<file path="src/rtl/fence_drain_controller_pkg.sv">
// Shared types and defaults for the fence drain controller.
// FSM encoding and outstanding-counter sizing.
package fence_drain_controller_pkg;

   typedef enum logic [1:0] {
      FS_IDLE    = 2'b00,
      FS_DRAIN   = 2'b01,
      FS_FLUSH   = 2'b10,
      FS_RELEASE = 2'b11
   } fence_state_t;

   localparam int DEF_CNT_W           = 3;
   localparam int DEF_MAX_OUTSTANDING = 4;
   localparam int DEF_DRAIN_TIMEOUT   = 64;

endpackage

</file>
<file path="src/rtl/fence_drain_controller_mem_outstanding_counter.sv">
// Saturating up/down count of in-flight data-memory transactions.
// Over/underflow attempts hold the count and set a sticky error.
module mem_outstanding_counter
   import fence_drain_controller_pkg::*;
#(
   parameter int CNT_W           = DEF_CNT_W,
   parameter int MAX_OUTSTANDING = DEF_MAX_OUTSTANDING
) (
   input  logic clk,
   input  logic rst_n,
   input  logic up,
   input  logic down,
   output logic zero,
   output logic err
);

   localparam logic [CNT_W-1:0] CNT_MAX = CNT_W'(MAX_OUTSTANDING);

   logic [CNT_W-1:0] count_q, count_d;
   logic             err_q, err_d;

   // next count: req and rsp together cancel out
   always_comb begin
      count_d = count_q;
      err_d   = err_q;
      unique case ({up, down})
         2'b10: begin
            if (count_q == CNT_MAX) err_d = 1'b1;
            else count_d = count_q + 1'b1;
         end
         2'b01: begin
            if (count_q == '0) err_d = 1'b1;
            else count_d = count_q - 1'b1;
         end
         default: ;
      endcase
   end

   // count and sticky error registers
   always_ff @(posedge clk) begin
      if (!rst_n) begin
         count_q <= '0;
         err_q   <= 1'b0;
      end else begin
         count_q <= count_d;
         err_q   <= err_d;
      end
   end

   assign zero = (count_q == '0);
   assign err  = err_q;

endmodule

</file>
<file path="src/rtl/fence_drain_controller.sv">
// FENCE / FENCE.I sequencer: stall ID, drain the back end,
// optionally flush the I-cache, then release for one cycle.
module fence_drain_controller
   import fence_drain_controller_pkg::*;
#(
   parameter int CNT_W           = DEF_CNT_W,
   parameter int MAX_OUTSTANDING = DEF_MAX_OUTSTANDING,
   parameter int DRAIN_TIMEOUT   = DEF_DRAIN_TIMEOUT
) (
   input  logic clk,
   input  logic rst_n,
   input  logic id_fence_valid,
   input  logic id_fence_i,
   input  logic ex_valid,
   input  logic mem_valid,
   input  logic wb_valid,
   input  logic dmem_req_fire,
   input  logic dmem_rsp_fire,
   input  logic icache_flush_ack,
   output logic is_fence,
   output logic icache_flush_req,
   output logic fence_done,
   output logic fence_i_refetch,
   output logic drain_timeout,
   output logic mem_count_err
);

   localparam logic [1:0] S_IDLE    = FS_IDLE;
   localparam logic [1:0] S_DRAIN   = FS_DRAIN;
   localparam logic [1:0] S_FLUSH   = FS_FLUSH;
   localparam logic [1:0] S_RELEASE = FS_RELEASE;

   localparam int TMO_W =
      (DRAIN_TIMEOUT > 0) ? $clog2(DRAIN_TIMEOUT + 1) : 1;
   localparam logic [TMO_W-1:0] TMO_LAST =
      TMO_W'((DRAIN_TIMEOUT > 0) ? DRAIN_TIMEOUT - 1 : 0);

   logic [1:0]       state_q, state_d;
   logic             fence_i_q, fence_i_d;
   logic [TMO_W-1:0] tmo_q, tmo_d;
   logic             tmo_err_q, tmo_err_d;
   logic             cnt_zero;
   logic             drained;
   logic             tmo_hit;

   mem_outstanding_counter #(
      .CNT_W           (CNT_W),
      .MAX_OUTSTANDING (MAX_OUTSTANDING)
   ) u_cnt (
      .clk   (clk),
      .rst_n (rst_n),
      .up    (dmem_req_fire),
      .down  (dmem_rsp_fire),
      .zero  (cnt_zero),
      .err   (mem_count_err)
   );

   // back end empty and no memory traffic in flight or in motion
   always_comb begin
      drained = !ex_valid && !mem_valid && !wb_valid &&
                cnt_zero && !dmem_req_fire && !dmem_rsp_fire;
      tmo_hit = (DRAIN_TIMEOUT > 0) && (tmo_q == TMO_LAST);
   end

   // fence sequencing and drain watchdog
   always_comb begin
      state_d   = state_q;
      fence_i_d = fence_i_q;
      tmo_d     = tmo_q;
      tmo_err_d = tmo_err_q;
      unique case (state_q)
         S_IDLE: begin
            if (id_fence_valid) begin
               fence_i_d = id_fence_i;
               tmo_d     = '0;
               state_d   = S_DRAIN;
            end
         end
         S_DRAIN: begin
            tmo_d = tmo_q + 1'b1;
            if (tmo_hit) tmo_err_d = 1'b1;
            if (drained || tmo_hit)
               state_d = fence_i_q ? S_FLUSH : S_RELEASE;
         end
         S_FLUSH: begin
            if (icache_flush_ack) state_d = S_RELEASE;
         end
         S_RELEASE: begin
            state_d = S_IDLE;
         end
      endcase
   end

   // FSM state, fence kind, watchdog registers
   always_ff @(posedge clk) begin
      if (!rst_n) begin
         state_q   <= S_IDLE;
         fence_i_q <= 1'b0;
         tmo_q     <= '0;
         tmo_err_q <= 1'b0;
      end else begin
         state_q   <= state_d;
         fence_i_q <= fence_i_d;
         tmo_q     <= tmo_d;
         tmo_err_q <= tmo_err_d;
      end
   end

   // stall is combinational in IDLE so it bites on the decode cycle
   always_comb begin
      is_fence         = 1'b0;
      icache_flush_req = 1'b0;
      fence_done       = 1'b0;
      fence_i_refetch  = 1'b0;
      unique case (state_q)
         S_IDLE:    is_fence = id_fence_valid;
         S_DRAIN:   is_fence = 1'b1;
         S_FLUSH: begin
            is_fence         = 1'b1;
            icache_flush_req = 1'b1;
         end
         S_RELEASE: begin
            fence_done      = 1'b1;
            fence_i_refetch = fence_i_q;
         end
      endcase
   end

   assign drain_timeout = tmo_err_q;

endmodule

</file>
<file path="config.mk">
export PLATFORM = asap7
export DESIGN_NAME = fence_drain_controller
export DESIGN_NICKNAME = d
export VERILOG_FILES = /design/src/rtl/fence_drain_controller_pkg.sv /design/src/rtl/fence_drain_controller_mem_outstanding_counter.sv /design/src/rtl/fence_drain_controller.sv
export SDC_FILE = /design/constraint.sdc
export NUM_CORES = 1
export LEC_CHECK = 0
export ABC_CLOCK_PERIOD_IN_PS = 150
export BUFFER_PORTS_ARGS = -buffer_cell BUFx2_ASAP7_75t_R
export CORE_MARGIN = 1.5
export CORE_UTILIZATION = 38
export CORNER = BC
export CTS_CLUSTER_SIZE = 25
export DETAILED_ROUTE_END_ITERATION = 12
export GPL_TIMING_DRIVEN = 1
export PLACE_DENSITY = 0.71
export SLEW_MARGIN = 20
export SYNTH_ARGS = -nofsm -noshare
export SYNTH_HDL_FRONTEND = slang
export SYNTH_SLANG_ARGS = --single-unit
</file>
<file path="constraint.sdc">
# times in ps, capacitances in fF
create_clock -name clk -period 150 [get_ports clk]
set_input_delay 30 -clock clk [delete_from_list [all_inputs] [get_ports clk]]
set_output_delay 30 -clock clk [all_outputs]
set_load 1 [all_outputs]
</file>
### Yosys cells after proc, flatten, opt, wreduce, memory -nomap -nowiden

Index checks and enable logic that the tools add are counted.
Widths: inputs -> output; s select.

| storage, ports and cells | value |
|---|---|
| flip-flop bits (word level) | 15 |
| bits in latches | 0 |
| RAM bits | 0 |
| bits in read-only memories | 0 |
| input port bits | 10 |
| word-level logic and storage cells | 62 |
| memories | 0 |

| operators by class | value |
|---|---|
| add/subtract/negate cells | 3 |
| $mul | 0 |
| divide/modulo/power cells | 0 |
| $lt $le $gt $ge | 0 |
| eq/ne operators | 14 |
| shift operators | 0 |
| mux-type cells | 17 |
| bitwise logic cells | 0 |
| reductions and logical operators | 22 |

Operators by type and width:

| kind | number |
|---|---|
| $pmux 7 s2 | 1 |
| $ne 2x2->1 const B | 6 |
| $reduce_and 3->1 | 3 |
| $pmux 2 s4 | 1 |
| $add 7x1->7 const B | 1 |
| $eq 7x6->1 const B | 1 |
| $mux 7 | 1 |
| $eq 2x2->1 const B | 3 |
| $mux 1 | 6 |
| $mux 2 | 3 |
| $mux 3 | 2 |
| $pmux 3 s2 | 1 |
| $reduce_and 2->1 | 3 |
| $logic_and 1x1->1 | 5 |
| $logic_not 1->1 | 5 |
| $eq 2x1->1 const B | 2 |
| $pmux 1 s2 | 2 |
| $reduce_bool 2->1 | 2 |
| $add 3x1->3 const B | 1 |
| $eq 3x3->1 const B | 1 |
| $logic_not 3->1 | 1 |
| $sub 3x1->3 const B | 1 |
| $logic_not 2->1 | 1 |
| $ne 2x1->1 const B | 1 |
| 2 further kinds | 2 |

### Longest topological paths before layout

Gate-level depths: netlist of run 1.

| depth | value |
|---|---|
| word-level depth | 9 |
| depth in mapped cells | 6 |
| depth with buffers taken out | 5 |

### Hierarchy

A second synthesis of run 1 with hierarchy kept.

| second synthesis, totals | value |
|---|---|
| cell total of the unflattened synthesis | 102 |
| area, all modules | 12.510 sq um |

By module, submodules not included:

| module | times used | cells an instance | area each (sq um) |
|---|---|---|---|
| fence_drain_controller | 1 | 74 | 8.879 |
| mem_outstanding_counter | 1 | 28 | 3.630 |

### Worst setup path after synthesis of run 1

OpenSTA, ideal clock, no wires.

| path | value |
|---|---|
| kind | reg2reg |
| start point | register tmo_q[0] |
| end point | register tmo_err_q, in the netlist drain_timeout |
| library setup time | 15.0 ps |
| arrival time | 156.2 ps |
| required time | 135.0 ps |
| setup slack | -21.2 ps |
| stages on the path, launching flop included | 7 |
| path buffers | 1 |
| period minus slack after synthesis | 171.2 ps |
| path through | DFFHQNx1 > BUFx6f > OR3x1 > OR4x1 > OR3x1 > NOR2x1 > OA21x2 |

| between the ends | value |
|---|---|
| longest elaborated chain between the ends | 2 |

Ends and longest elaborated chain:

| what | line | text |
|---|---|---|
| start: declaration | fence_drain_controller.sv:40 | `logic [TMO_W-1:0] tmo_q, tmo_d;` |
| start signal: assignment | fence_drain_controller.sv:104 | `tmo_q <= tmo_d;` |
| $eq 7x6->1 | fence_drain_controller.sv:62 | `tmo_hit = (DRAIN_TIMEOUT > 0) && (tmo_q == TMO_LAST);` |
| $reduce_and 2->1 (no line) | n/a |  |
| end signal: assignment | fence_drain_controller.sv:105 | `tmo_err_q <= tmo_err_d;` |
| end: declaration | fence_drain_controller.sv:41 | `logic tmo_err_q, tmo_err_d;` |

Every way passes these cells.
A chain may end at the register's enable or synchronous reset.

### Worst setup path after layout of run 1

| path | value |
|---|---|
| start point | register state_q[1] |
| end point | output port is_fence |

| between the ends | value |
|---|---|
| longest elaborated chain between the ends | 3 |
| elaborated cells on any way between the ends | 5 |
| classes of those cells | 2 x eq/ne; 1 x mux; 2 x reduce/logical |

Ends and longest elaborated chain:

| what | line | text |
|---|---|---|
| start: declaration | fence_drain_controller.sv:38 | `logic [1:0] state_q, state_d;` |
| start signal: assignment | fence_drain_controller.sv:102 | `state_q <= state_d;` |
| $eq 2x2->1 or $eq 2x1->1 (tied branches) | fence_drain_controller.sv:115 | `unique case (state_q)` |
| $reduce_or 2->1 (no line) | n/a |  |
| $pmux 1 s2 (*) | fence_drain_controller.sv:115 |  |
| end: declaration | fence_drain_controller.sv:20 | `output logic is_fence,` |

Mark *: on every way between the ends. The rest lies on a longest branch, timed or not.

==> key figures, run 1 <==
Cells and area
  • Multi-input combinational cell area: 6.93 sq um
  • Most common library cell in the layout ignoring fill and taps: BUFx3
  • Final net count: 152
  • Antenna Diode Count: 0
  • Area growth from synthesis to layout: 36.3%
  • Top library cells by usage in the layout, fill and taps aside: BUFx3 (21), INVx1 (17), DFFHQNx1 (15), BUFx2 (14), OA21x2 (11)
  • Final cell area excluding filler cells: 16.8 sq um
  • Register Area: 4.37 sq um
  • Share of post-route cells with drive strength above 1: 46.8%
  • Final-layout fill cell count: 172

STA
  • Slew at the pin with the worst max-slew slack: 41.3 ps
  • Fin. max-slew vios: 0
  • Total count of hold-check failures in the final report: 0
  • Unrepaired setup endpoints after global routing: true
  • Count of endpoints failing setup in the final report: 8
  • Worst-case headroom to the max-slew limit: 87.1%
  • Worst hold margin: 16.4 ps
  • Final critical delay including setup and external delays: 171 ps
  • Highest attainable clock frequency: 5.84 GHz
  • Share of the clock period used by the worst path after layout: 114%
  • Setup clock skew after layout: 2.26 ps
  • Final setup slack of the worst path: -21.3 ps

Placement
  • Worst slack at placement: -10.7 ps
  • Final RePlAce weighted congestion: 0.499
  • Number of I/O port buffers: 15
  • HPWL reported at the end of detailed placement: 194 um
  • Area after DPL: 15.3 sq um

Logic synthesis
  • Nets in the synthesized netlist: 116
  • Share of the synthesized area in the top cell type: 35.5%
  • Post-synthesis cell type with the largest combined area: DFFHQNx1
  • Mapped Avg Cell Area: 0.116 sq um
  • Synthesis-stage register bit count: 15
  • Async set-or-reset flop fraction in the synthesized netlist: 0%
  • Synth warnings: 1
  • Library cells used by synthesis: 22
  • Post-synthesis sequential area ratio: 35.5%
  • Top cells by area, synth: DFFHQNx1 (36%), OA21x2 (9.1%), OR3x1 (7.1%)
  • Gate count of the mapped netlist: 106
  • Post-synth design cell area: 12.3 sq um
  • Dominant synthesized flop cell: DFFHQNx1

Drt
  • Final wirelength: 255 um
  • Initial detailed-routing violation count: 18
  • Post-DR vias/cell: 5.72
  • Vias: 1036
  • Detail Route M4 WL: 17 um
  • Wl on M2: 93 um
  • Highest metal layer used by the detailed router: M5
  • Number of remaining DRC errors: 0
  • Number of antenna-violating nets in the routed design: 0
  • Wire length on M3: 129 um
  • Avg WL per Cell: 1.41 um
  • Detailed-routing iteration count for the pre-antenna-repair pass: 2

Floorplanning
  • Initial Utilization: 40.2%
  • Number of primary I/O pins: 16
  • DIE AREA: 75.6 sq um
  • Area of the core: 30.6 sq um
  • Die extent in y: 8.69 um
  • Horiz. Die Dim: 8.69 um
  • Placement Rows: 20

Worst setup path
  • Maximum single-stage delay on the critical path: 42 ps
  • Worst Reg-to-Reg Cells: 5
  • Data arrival time at the worst-slack endpoint: 141 ps
  • Origin of the critical flop-to-flop path: state_q[0]
  • Ordered cell list for the critical path: BUFx3, OR2x6, OA21x2, BUFx3
  • Data required time of the worst path: 120 ps
  • Critical path capture point type: output pin
  • Critical Path Start Type: register
  • Flop2flop setup slack: -7 ps
  • Crit-path most repeated cell: BUFx3
  • Largest fanout of any net on the critical path: 6
  • Worst R2R End: tmo_q[6]
  • Slowest cell on the critical path: DFFHQNx1
  • CP Class: register to output pin

Global routing
  • Vias in the first global route: 1033
  • GRT Residual Overflow: 0
  • Wire length of the first global-routing pass: 426 um
  • Maximum number of pins on one net before global-route repair: 17
  • Total routing resource utilization after global routing: 4.35%

Clocking
  • Post-CTS clock slew at the launch and capture registers of the worst setup and hold paths: 22 ps
  • CTS tree: done
  • Clock buffer depth: 2
  • Clock latency of the later-clocked register in the worst-skew pair: 33 ps
  • H-tree levels: 1
  • Number of buffers created by CTS: 3
  • Clock net sink count: 15
  • Post-CTS Hold Fix Bufs: 0
  • CTS root buffer: BUFx2

Worst hold path
  • Hold Path Cell Cnt: 2
  • Startpoint of the worst hold path: id_fence_i
  • Hold path endpoint: fence_i_q
  • Hold Path Class: input pin to register

Power and ir drop
  • P_leak: 12.2 nW
  • Power density over the cells: 21000 mW/mm^2
  • Peak supply drop: 8.32 mV

Status
  • Violations in the final reports: negative setup slack
  • Outcome: complete, but fails checks

Run
  • Max-cap check violation count: 0
==> cells by family after synthesis <==
kind of cell    Yosys count  synth area share (%)
buf+inv                  22                  9.47
simple gates             43                  32.5
flops                    15                  35.5
xor+xnor                  1                  1.30
compound gates           25                  21.2
==> registers in the layout (all words and copies together), names as in the netlist <==
name           flops
drain_timeout      1
fence_i_q          1
state_q            2
tmo_q              7
u_cnt.count_q      3
u_cnt.err          1
==> cell usage after synthesis (2+ instances only) <==
cell	number
DFFHQNx1	15
AO21x1	5
NAND2x1	6
NOR2x1	5
OR2x2	2
AND4x1	2
AND2x2	6
OR4x1	5
INVx1	18
BUFx2	2
AND3x1	4
OA211x2	5
OA21x2	11
OR3x1	10
OAI21x1	3
==> metal layers <==
metal / track usage, % / vias to the layer above
M6: 0 / 0
M3: 8.72 / 49
M2: 8.22 / 540
M4: 1.65 / 17
M5: 2.71 / 0
M1: - / 430
M7: 0 / -
==> area by class of cell <==
| cell class | instances | share of cell area [%] |
|---|---|---|
| clock buffer | 4 | 2.69 |
| inverter | 18 | 4.77 |
| multi-input combinational | 69 | 41.2 |
| sequential | 15 | 26.0 |
| tap | 40 | 6.94 |
| timing repair buffer | 35 | 18.3 |
==> report_power, final <==
part / switching, mW / internal, mW / total (mW) / leakage (nW)
Sequential: 0.00416 / 0.157 / 0.161 / 2.45
Clock: 0.0536 / 0.0719 / 0.126 / 0.359
Combinational: 0.0293 / 0.0366 / 0.0659 / 9.35
==> worst max-delay path, delay by kind of cell, from the launching register on <==
family / cells / cell delay [ps]
compound gates: 1 / 16
buf+inv: 2 / 31
flops: 1 / 42
simple gates: 1 / 18
==> worst max path at each step <==
stage | start | to | slack [ps] | depth (start not counted)
finish | state_q[1] | is_fence | -21 | 4
global route | state_q[1] | is_fence | -25 | 4
CTS | state_q[1] | is_fence | -24 | 4
detailed placement | ex_valid | state_q[0] | -11 | 6
global placement | ex_valid | state_q[0] | -8 | 6
floorplan | tmo_q[0] | drain_timeout | -18 | 6
==> timing repair <==
item                       in CTS  in global routing
setup endpoints to repair       6                 10
pin swaps                       3                  5
gates resized for setup         6                  6
setup buffers                   6                  1
==> metrics by stage <==
step / total power, mW / instances / setup TNS [ps] / utilization [%]
floorplan: 0.209 / 106 / -42.9 / -
global placement: 0.227 / 170 / -30.6 / 50.1
detailed placement: 0.227 / 170 / -39.2 / 50.1
CTS: 0.352 / 180 / -72.8 / 53.9
global route: 0.361 / 181 / -106 / 54.9
finish: 0.352 / 181 / -79.2 / 54.9
No activity file was read; power rests on OpenSTA's default activity.
==> inputs of run 2 (changes only) <==
--- a/config.mk
+++ b/config.mk
@@ -6,7 +6,7 @@
 export NUM_CORES = 1
 export LEC_CHECK = 0
 export ABC_CLOCK_PERIOD_IN_PS = 150
-export BUFFER_PORTS_ARGS = -buffer_cell BUFx2_ASAP7_75t_R
+export BUFFER_PORTS_ARGS = -buffer_cell BUFx3_ASAP7_75t_R
 export CORE_MARGIN = 1.5
 export CORE_UTILIZATION = 38
 export CORNER = BC
==> key figures, run 2 (same netlist as run 1, synthesis figures left out) <==
Status
  • Outcome: complete, but fails checks (unchanged)
  • Violations in the final reports: negative setup slack (unchanged)

Floorplanning
  • Area of the core: 30.6 sq um (unchanged)
  • Number of primary I/O pins: 16 (unchanged)
  • Initial Utilization: 40.2% (unchanged)
  • Die extent in y: 8.69 um (unchanged)
  • Horiz. Die Dim: 8.69 um (unchanged)
  • Placement Rows: 20 (unchanged)
  • DIE AREA: 75.6 sq um (unchanged)

Worst setup path
  • Critical Path Start Type: register (unchanged)
  • Crit-path most repeated cell: BUFx3 (unchanged)
  • Critical path capture point type: output pin (unchanged)
  • Ordered cell list for the critical path: BUFx3, OR2x6, OA21x2, BUFx3 (unchanged)
  • Data required time of the worst path: 120 ps (about the same)
  • CP Class: register to output pin (unchanged)
  • Data arrival time at the worst-slack endpoint: 138 ps (was 141 ps)
  • Largest fanout of any net on the critical path: 4 (was 6)
  • Maximum single-stage delay on the critical path: 40 ps (was 42 ps)
  • Slowest cell on the critical path: DFFHQNx1 (unchanged)

STA
  • Setup clock skew after layout: 2.39 ps (was 2.26 ps)
  • Slew at the pin with the worst max-slew slack: 33.6 ps (was 41.3 ps)
  • Count of endpoints failing setup in the final report: 7 (was 8)
  • Unrepaired setup endpoints after global routing: true (unchanged)
  • Post-route setup TNS: -65.1 ps (was -79.2 ps)
  • Fin. max-slew vios: 0 (unchanged)
  • Final critical delay including setup and external delays: 168 ps (was 171 ps)
  • Final setup slack of the worst path: -18.2 ps (was -21.3 ps)
  • Highest attainable clock frequency: 5.95 GHz (was 5.84 GHz)
  • Worst-case headroom to the max-slew limit: 89.5% (was 87.1%)
  • Share of the clock period used by the worst path after layout: 112% (was 114%)
  • Total count of hold-check failures in the final report: 0 (unchanged)
  • Worst hold margin: 15.7 ps (was 16.4 ps)

Global routing
  • Vias in the first global route: 1039 (was 1033)
  • Wire length of the first global-routing pass: 436 um (was 426 um)
  • Maximum number of pins on one net before global-route repair: 17 (unchanged)
  • Total routing resource utilization after global routing: 4.36% (was 4.35%)
  • GRT Residual Overflow: 0 (unchanged)

Drt
  • Initial detailed-routing violation count: 13 (was 18)
  • Avg WL per Cell: 1.41 um (about the same)
  • Final wirelength: 256 um (was 255 um)
  • Detailed-routing iteration count for the pre-antenna-repair pass: 2 (unchanged)
  • Number of remaining DRC errors: 0 (unchanged)
  • Number of antenna-violating nets in the routed design: 0 (unchanged)
  • Wl on M2: 94 um (was 93 um)
  • Detail Route M4 WL: 17 um (unchanged)
  • Wire length on M3: 133 um (was 129 um)
  • Post-DR vias/cell: 5.56 (was 5.72)
  • Vias: 1006 (was 1036)

Cells and area
  • Final cell area excluding filler cells: 17.0 sq um (was 16.8 sq um)
  • Share of post-route cells with drive strength above 1: 47.5% (was 46.8%)
  • Most common library cell in the layout ignoring fill and taps: BUFx3 (unchanged)
  • Area growth from synthesis to layout: 37.8% (was 36.3%)
  • Antenna Diode Count: 0 (unchanged)
  • Core Util, Final: 55.4% (was 54.9%)
  • Final Instance Count excl. Fillers: 181 (unchanged)
  • Largest registers: tmo_q: 7 flops, u_cnt.count_q: 3 flops, state_q: 2 flops (unchanged)
  • Top library cells by usage in the layout, fill and taps aside: BUFx3 (32), INVx1 (16), DFFHQNx1 (15), OA21x2 (11), OR3x1 (10) (was BUFx3 (21), INVx1 (17), DFFHQNx1 (15), BUFx2 (14), OA21x2 (11))
  • Register ranked first by flip-flop count: tmo_q (unchanged)
  • Largest register FFs: 7 (unchanged)
  • Final net count: 152 (unchanged)

Power and ir drop
  • Switching power share of the total: 24.3% (was 24.7%)
  • P_sw: 85.9 uW (was 87.1 uW)
  • Part of the power in registers: 45.5% (was 45.7%)
  • Internal power: 267 uW (was 265 uW)
  • Power density over the cells: 20800 mW/mm^2 (was 21000 mW/mm^2)
  • P_leak: 12.4 nW (was 12.2 nW)
  • Peak supply drop: 9.30 mV (was 8.32 mV)
  • Clk pwr share: 35.2% (was 35.6%)
  • Overall power of the completed layout: 353 uW (was 352 uW)
  • Comb power frac: 19.3% (was 18.7%)

Placement
  • Total placed cells including tap cells: 170 (unchanged)
  • Worst slack at placement: -8.14 ps (was -10.7 ps)
  • HPWL reported at the end of detailed placement: 195 um (was 194 um)
  • Area after DPL: 15.6 sq um (was 15.3 sq um)
  • Number of I/O port buffers: 15 (unchanged)
  • Final RePlAce weighted congestion: 0.497 (was 0.499)

Clocking
  • Clock latency of the later-clocked register in the worst-skew pair: 32 ps (was 33 ps)
  • CTS tree: done (unchanged)
  • H-tree levels: 1 (unchanged)
  • Clock buffer depth: 2 (unchanged)
  • CTS root buffer: BUFx2 (unchanged)
  • Clock net sink count: 15 (unchanged)
  • Post-CTS Hold Fix Bufs: 0 (unchanged)
  • Number of buffers created by CTS: 3 (unchanged)
  • Post-CTS clock slew at the launch and capture registers of the worst setup and hold paths: 20 ps (was 22 ps)

Run
  • Max-cap check violation count: 0 (unchanged)

Worst hold path
  • Hold Path Class: input pin to register (unchanged)
-- run 2: layout make-up --
cell class | count | area, sq um
fillers | 170 | 13.6
repair buffers | 35 | 3.24
clock buffers | 4 | 0.452
flip-flops and latches | 15 | 4.37
multi-input cells | 69 | 6.93
inverters | 18 | 0.816
well taps | 40 | 1.17
-- run 2: per-layer routing --
metal / vias to the layer above / share of wire, % / track usage, %
M1: 430 / - / -
M2: 516 / 37 / 8.49
M3: 45 / 52 / 9.32
M4: 15 / 6.6 / 1.39
M5: 0 / 4.3 / 1.89
M6: 0 / 0 / 0
M7: - / 0 / 0
-- run 2: path summary, 6_finish.rpt --
kind	slack, ps	depth (start not counted)	startpoint	end
hold reg to reg	47	2	drain_timeout	drain_timeout
setup reg to reg	-6	5	state_q[0]	drain_timeout
hold / removal	16	2	id_fence_i	fence_i_q
setup / recovery	-18	4	state_q[1]	is_fence
-- run 2: power by group through the flow --
stage	clock network, mW	logic (mW)	registers, mW
6_report	0.124	0.0682	0.161
3_5_place_dp	0	0.0633	0.167
2_1_floorplan	0	0.0426	0.166
3_3_place_gp	0	0.0627	0.167
5_1_grt	0.131	0.0714	0.161
4_1_cts	0.126	0.0666	0.161
-- run 2: critical path, delay by kind of cell, from the launching register on --
kind,cells,cell delay [ps]
DFF,1,40
buffers and inverters,2,31
and+or+nand+nor,1,21
AOI/OAI and AO/OA,1,13
-- run 2: repair_timing --
action / CTS / global route
gates resized for setup: 0 / 9
pin swaps: 2 / 7
setup buffers: 6 / 1
cloned: 0 / 0
setup endpoints to repair: 6 / 10
==> inputs of run 3 (changes only) <==
--- a/config.mk
+++ b/config.mk
@@ -17,4 +17,6 @@
 export SLEW_MARGIN = 20
 export SYNTH_ARGS = -nofsm -noshare
 export SYNTH_HDL_FRONTEND = slang
+export SYNTH_HIERARCHICAL = 1
+export SYNTH_MINIMUM_KEEP_SIZE = 0
 export SYNTH_SLANG_ARGS = --single-unit
==> key figures, run 3 <==
Placement
  • Number of I/O port buffers: 15 (unchanged)
  • Area after DPL: 15.8 sq um (was 15.6 sq um)
  • Final RePlAce weighted congestion: 0.472 (was 0.497)
  • HPWL reported at the end of detailed placement: 190 um (was 195 um)

STA
  • Fin. max-slew vios: 0 (unchanged)
  • Highest attainable clock frequency: 5.97 GHz (was 5.95 GHz)
  • Unrepaired setup endpoints after global routing: true (unchanged)
  • Post-route setup TNS: -64.1 ps (was -65.1 ps)
  • Final critical delay including setup and external delays: 167 ps (was 168 ps)
  • Slew at the pin with the worst max-slew slack: 31.7 ps (was 33.6 ps)
  • Worst-case headroom to the max-slew limit: 90.1% (was 89.5%)
  • Count of endpoints failing setup in the final report: 6 (was 7)
  • Final setup slack of the worst path: -17.4 ps (was -18.2 ps)
  • Total count of hold-check failures in the final report: 0 (unchanged)
  • Share of the clock period used by the worst path after layout: 112% (about the same)
  • Setup clock skew after layout: 2.12 ps (was 2.39 ps)

Drt
  • Initial detailed-routing violation count: 20 (was 13)
  • Wl on M2: 85 um (was 94 um)
  • Detailed-routing iteration count for the pre-antenna-repair pass: 4 (was 2)
  • Vias: 1013 (was 1006)
  • Number of antenna-violating nets in the routed design: 0 (unchanged)
  • Post-DR vias/cell: 5.72 (was 5.56)
  • Avg WL per Cell: 1.40 um (was 1.41 um)
  • Wire length on M3: 125 um (was 133 um)
  • Detail Route M4 WL: 25 um (was 17 um)
  • Number of remaining DRC errors: 0 (unchanged)
  • Final wirelength: 248 um (was 256 um)

Global routing
  • Vias in the first global route: 996 (was 1039)
  • Wire length of the first global-routing pass: 410 um (was 436 um)
  • GRT Residual Overflow: 0 (unchanged)
  • Maximum number of pins on one net before global-route repair: 17 (unchanged)
  • Total routing resource utilization after global routing: 4.12% (was 4.36%)

Status
  • Violations in the final reports: negative setup slack (unchanged)
  • Outcome: complete, but fails checks (unchanged)

Logic synthesis
  • Dominant cell by count in the synthesized netlist: DFFHQNx1 (was INVx1)
  • Post-synthesis cell type with the largest combined area: DFFHQNx1 (unchanged)
  • Share of the synthesized area in the top cell type: 35.0% (was 35.5%)
  • Mapped Avg Cell Area: 0.123 sq um (was 0.116 sq um)
  • Nets in the synthesized netlist: 112 (was 116)
  • Synth warnings: 33 (was 1)
  • Post-synthesis sequential area ratio: 35.0% (was 35.5%)
  • Async set-or-reset flop fraction in the synthesized netlist: 0% (unchanged)
  • Most instantiated cells after synthesis: DFFHQNx1 (15), INVx1 (14), OA21x2 (8) (was INVx1 (18), DFFHQNx1 (15), OA21x2 (11))
  • Synthesis-stage register bit count: 15 (unchanged)
  • Post-synth design cell area: 12.5 sq um (was 12.3 sq um)
  • Top cells by area, synth: DFFHQNx1 (35%), OA21x2 (6.5%), OA211x2 (5.6%) (was DFFHQNx1 (36%), OA21x2 (9.1%), OR3x1 (7.1%))
  • Gate count of the mapped netlist: 102 (was 106)
  • Library cells used by synthesis: 29 (was 22)
  • Dominant synthesized flop cell: DFFHQNx1 (unchanged)

Floorplanning
  • Initial Utilization: 40.5% (was 40.2%)
  • Area of the core: 30.9 sq um (was 30.6 sq um)
  • Placement Rows: 20 (unchanged)
  • DIE AREA: 76.3 sq um (was 75.6 sq um)
  • Horiz. Die Dim: 8.74 um (was 8.69 um)
  • Number of primary I/O pins: 16 (unchanged)
  • Die extent in y: 8.74 um (was 8.69 um)

Clocking
  • Clock latency of the later-clocked register in the worst-skew pair: 32 ps (about the same)
  • Post-CTS Hold Fix Bufs: 0 (unchanged)
  • Clock buffer depth: 2 (unchanged)
  • CTS tree: done (unchanged)
  • H-tree levels: 1 (unchanged)
  • Clock net sink count: 15 (unchanged)
  • Post-CTS clock slew at the launch and capture registers of the worst setup and hold paths: 20 ps (about the same)
  • Number of buffers created by CTS: 3 (unchanged)
  • CTS root buffer: BUFx2 (unchanged)

Worst setup path
  • Largest fanout of any net on the critical path: 5 (was 4)
  • Flop2flop setup slack: -7 ps (was -6 ps)
  • Worst R2R End: drain_timeout (unchanged)
  • Critical path capture point type: output pin (unchanged)
  • Data required time of the worst path: 120 ps (about the same)
  • Origin of the critical flop-to-flop path: tmo_q[0] (was state_q[0])
  • Worst Reg-to-Reg Cells: 4 (was 5)
  • Data arrival time at the worst-slack endpoint: 137 ps (was 138 ps)
  • CP Class: register to output pin (unchanged)
  • Critical Path Start Type: register (unchanged)

Worst hold path
  • Hold Path Class: input pin to register (unchanged)
  • Hold Path Cell Cnt: 2 (unchanged)
  • Startpoint of the worst hold path: id_fence_i (unchanged)
  • Hold path endpoint: fence_i_q (unchanged)

Cells and area
  • Antenna Diode Count: 0 (unchanged)
  • Largest register FFs: 7 (unchanged)
  • Register ranked first by flip-flop count: tmo_q (unchanged)
  • Final-layout fill cell count: 171 (was 170)
  • Top library cells by usage in the layout, fill and taps aside: BUFx3 (33), DFFHQNx1 (15), INVx1 (13), OA21x2 (8) (was BUFx3 (32), INVx1 (16), DFFHQNx1 (15), OA21x2 (11), OR3x1 (10))
  • Final net count: 148 (was 152)
  • Final cell area excluding filler cells: 17.2 sq um (was 17.0 sq um)
  • Area growth from synthesis to layout: 37.5% (was 37.8%)
  • Share of post-route cells with drive strength above 1: 50.4% (was 47.5%)
  • Most common library cell in the layout ignoring fill and taps: BUFx3 (unchanged)
  • Largest registers: tmo_q: 7 flops, u_cnt/count_q: 3 flops, state_q: 2 flops (was tmo_q: 7 flops, u_cnt.count_q: 3 flops, state_q: 2 flops)

Power and ir drop
  • Peak supply drop: 8.34 mV (was 9.30 mV)
  • Power density over the cells: 18200 mW/mm^2 (was 20800 mW/mm^2)
  • P_leak: 12.4 nW (about the same)

Run
  • Max-cap check violation count: 0 (unchanged)
==> run 3: changes by cell type after synthesis, sizes merged, moves of 3 or more <==
cell	previous run	this run
OR4	5	1
AND4	2	5
OA21	11	8
OR3	11	7
==> run 3: metal layers <==
metal	part of all wire, %	GRT usage [%]	vias to the layer above
M1	-	-	419
M7	0	0	-
M5	4.8	2.13	0
M2	34	7.36	525
M3	50	8.99	58
M6	0	0	0
M4	10	1.60	11
==> run 3: cell type report <==
class | instances | area, sq um | share of cell area (%)
Multi-Input combinational cell | 66 | 7.29 | 42.4
Sequential cell | 15 | 4.37 | 25.4
Timing Repair Buffer | 36 | 3.32 | 19.3
Tap cell | 40 | 1.17 | 6.78
Inverter | 16 | 0.758 | 4.41
Clock buffer | 4 | 0.292 | 1.69
==> run 3: logic make-up after synthesis <==
| kind of cell | count (synthesis) | synth area share, % |
|---|---|---|
| AND/OR/NAND/NOR | 39 | 30.7 |
| flip-flops | 15 | 35.0 |
| buffers and inverters | 21 | 9.21 |
| XOR/XNOR | 3 | 4.08 |
| AO/OA/AOI/OAI | 24 | 21.1 |
==> run 3: critical path: stages, from the launching register on <==
cell,delay (ps)
DFFHQNx1,42
BUFx6f,18
OR2x6,20
OA21x2,13
BUFx3,12
==> run 3: power by group <==
| group | total [mW] | switching, mW | internal, mW |
|---|---|---|---|
| clock | 0.0835 | 0.0479 | 0.0356 |
| combinational | 0.0696 | 0.0300 | 0.0396 |
| sequential | 0.160 | 0.00343 | 0.157 |
| total | 0.313 | 0.0813 | 0.232 |
==> run 3: per-stage QoR <==
stage | util [%] | total power [mW] | hold slack (ps) | setup WS [ps] | cells
after floorplan | - | 0.204 | 30.2 | -16.1 | 102
after global placement | 51.1 | 0.227 | 37.0 | -10.0 | 166
after detailed placement | 51.1 | 0.228 | 36.5 | -14.1 | 166
after CTS | 54.8 | 0.312 | 15.9 | -17.7 | 176
after global routing | 55.7 | 0.320 | 15.3 | -21.4 | 177
final | 55.7 | 0.313 | 16.2 | -17.4 | 177
==> run 3: what timing repair did <==
action | in CTS | in global routing
hold endpoints to repair | 0 | 0
gates resized for setup | 7 | 4
setup endpoints to repair | 8 | 8
setup buffers | 6 | 1
pin swaps | 6 | 5
==> run 3: worst max-delay path by stage <==
stage,startpoint,end,cells after the start
floorplan,tmo_q[0],tmo_q[6],5
detailed placement,tmo_q[0],tmo_q[6],4
global placement,tmo_q[0],tmo_q[6],4
CTS,state_q[1],is_fence,4
finish,state_q[1],is_fence,4
global route,state_q[1],is_fence,4
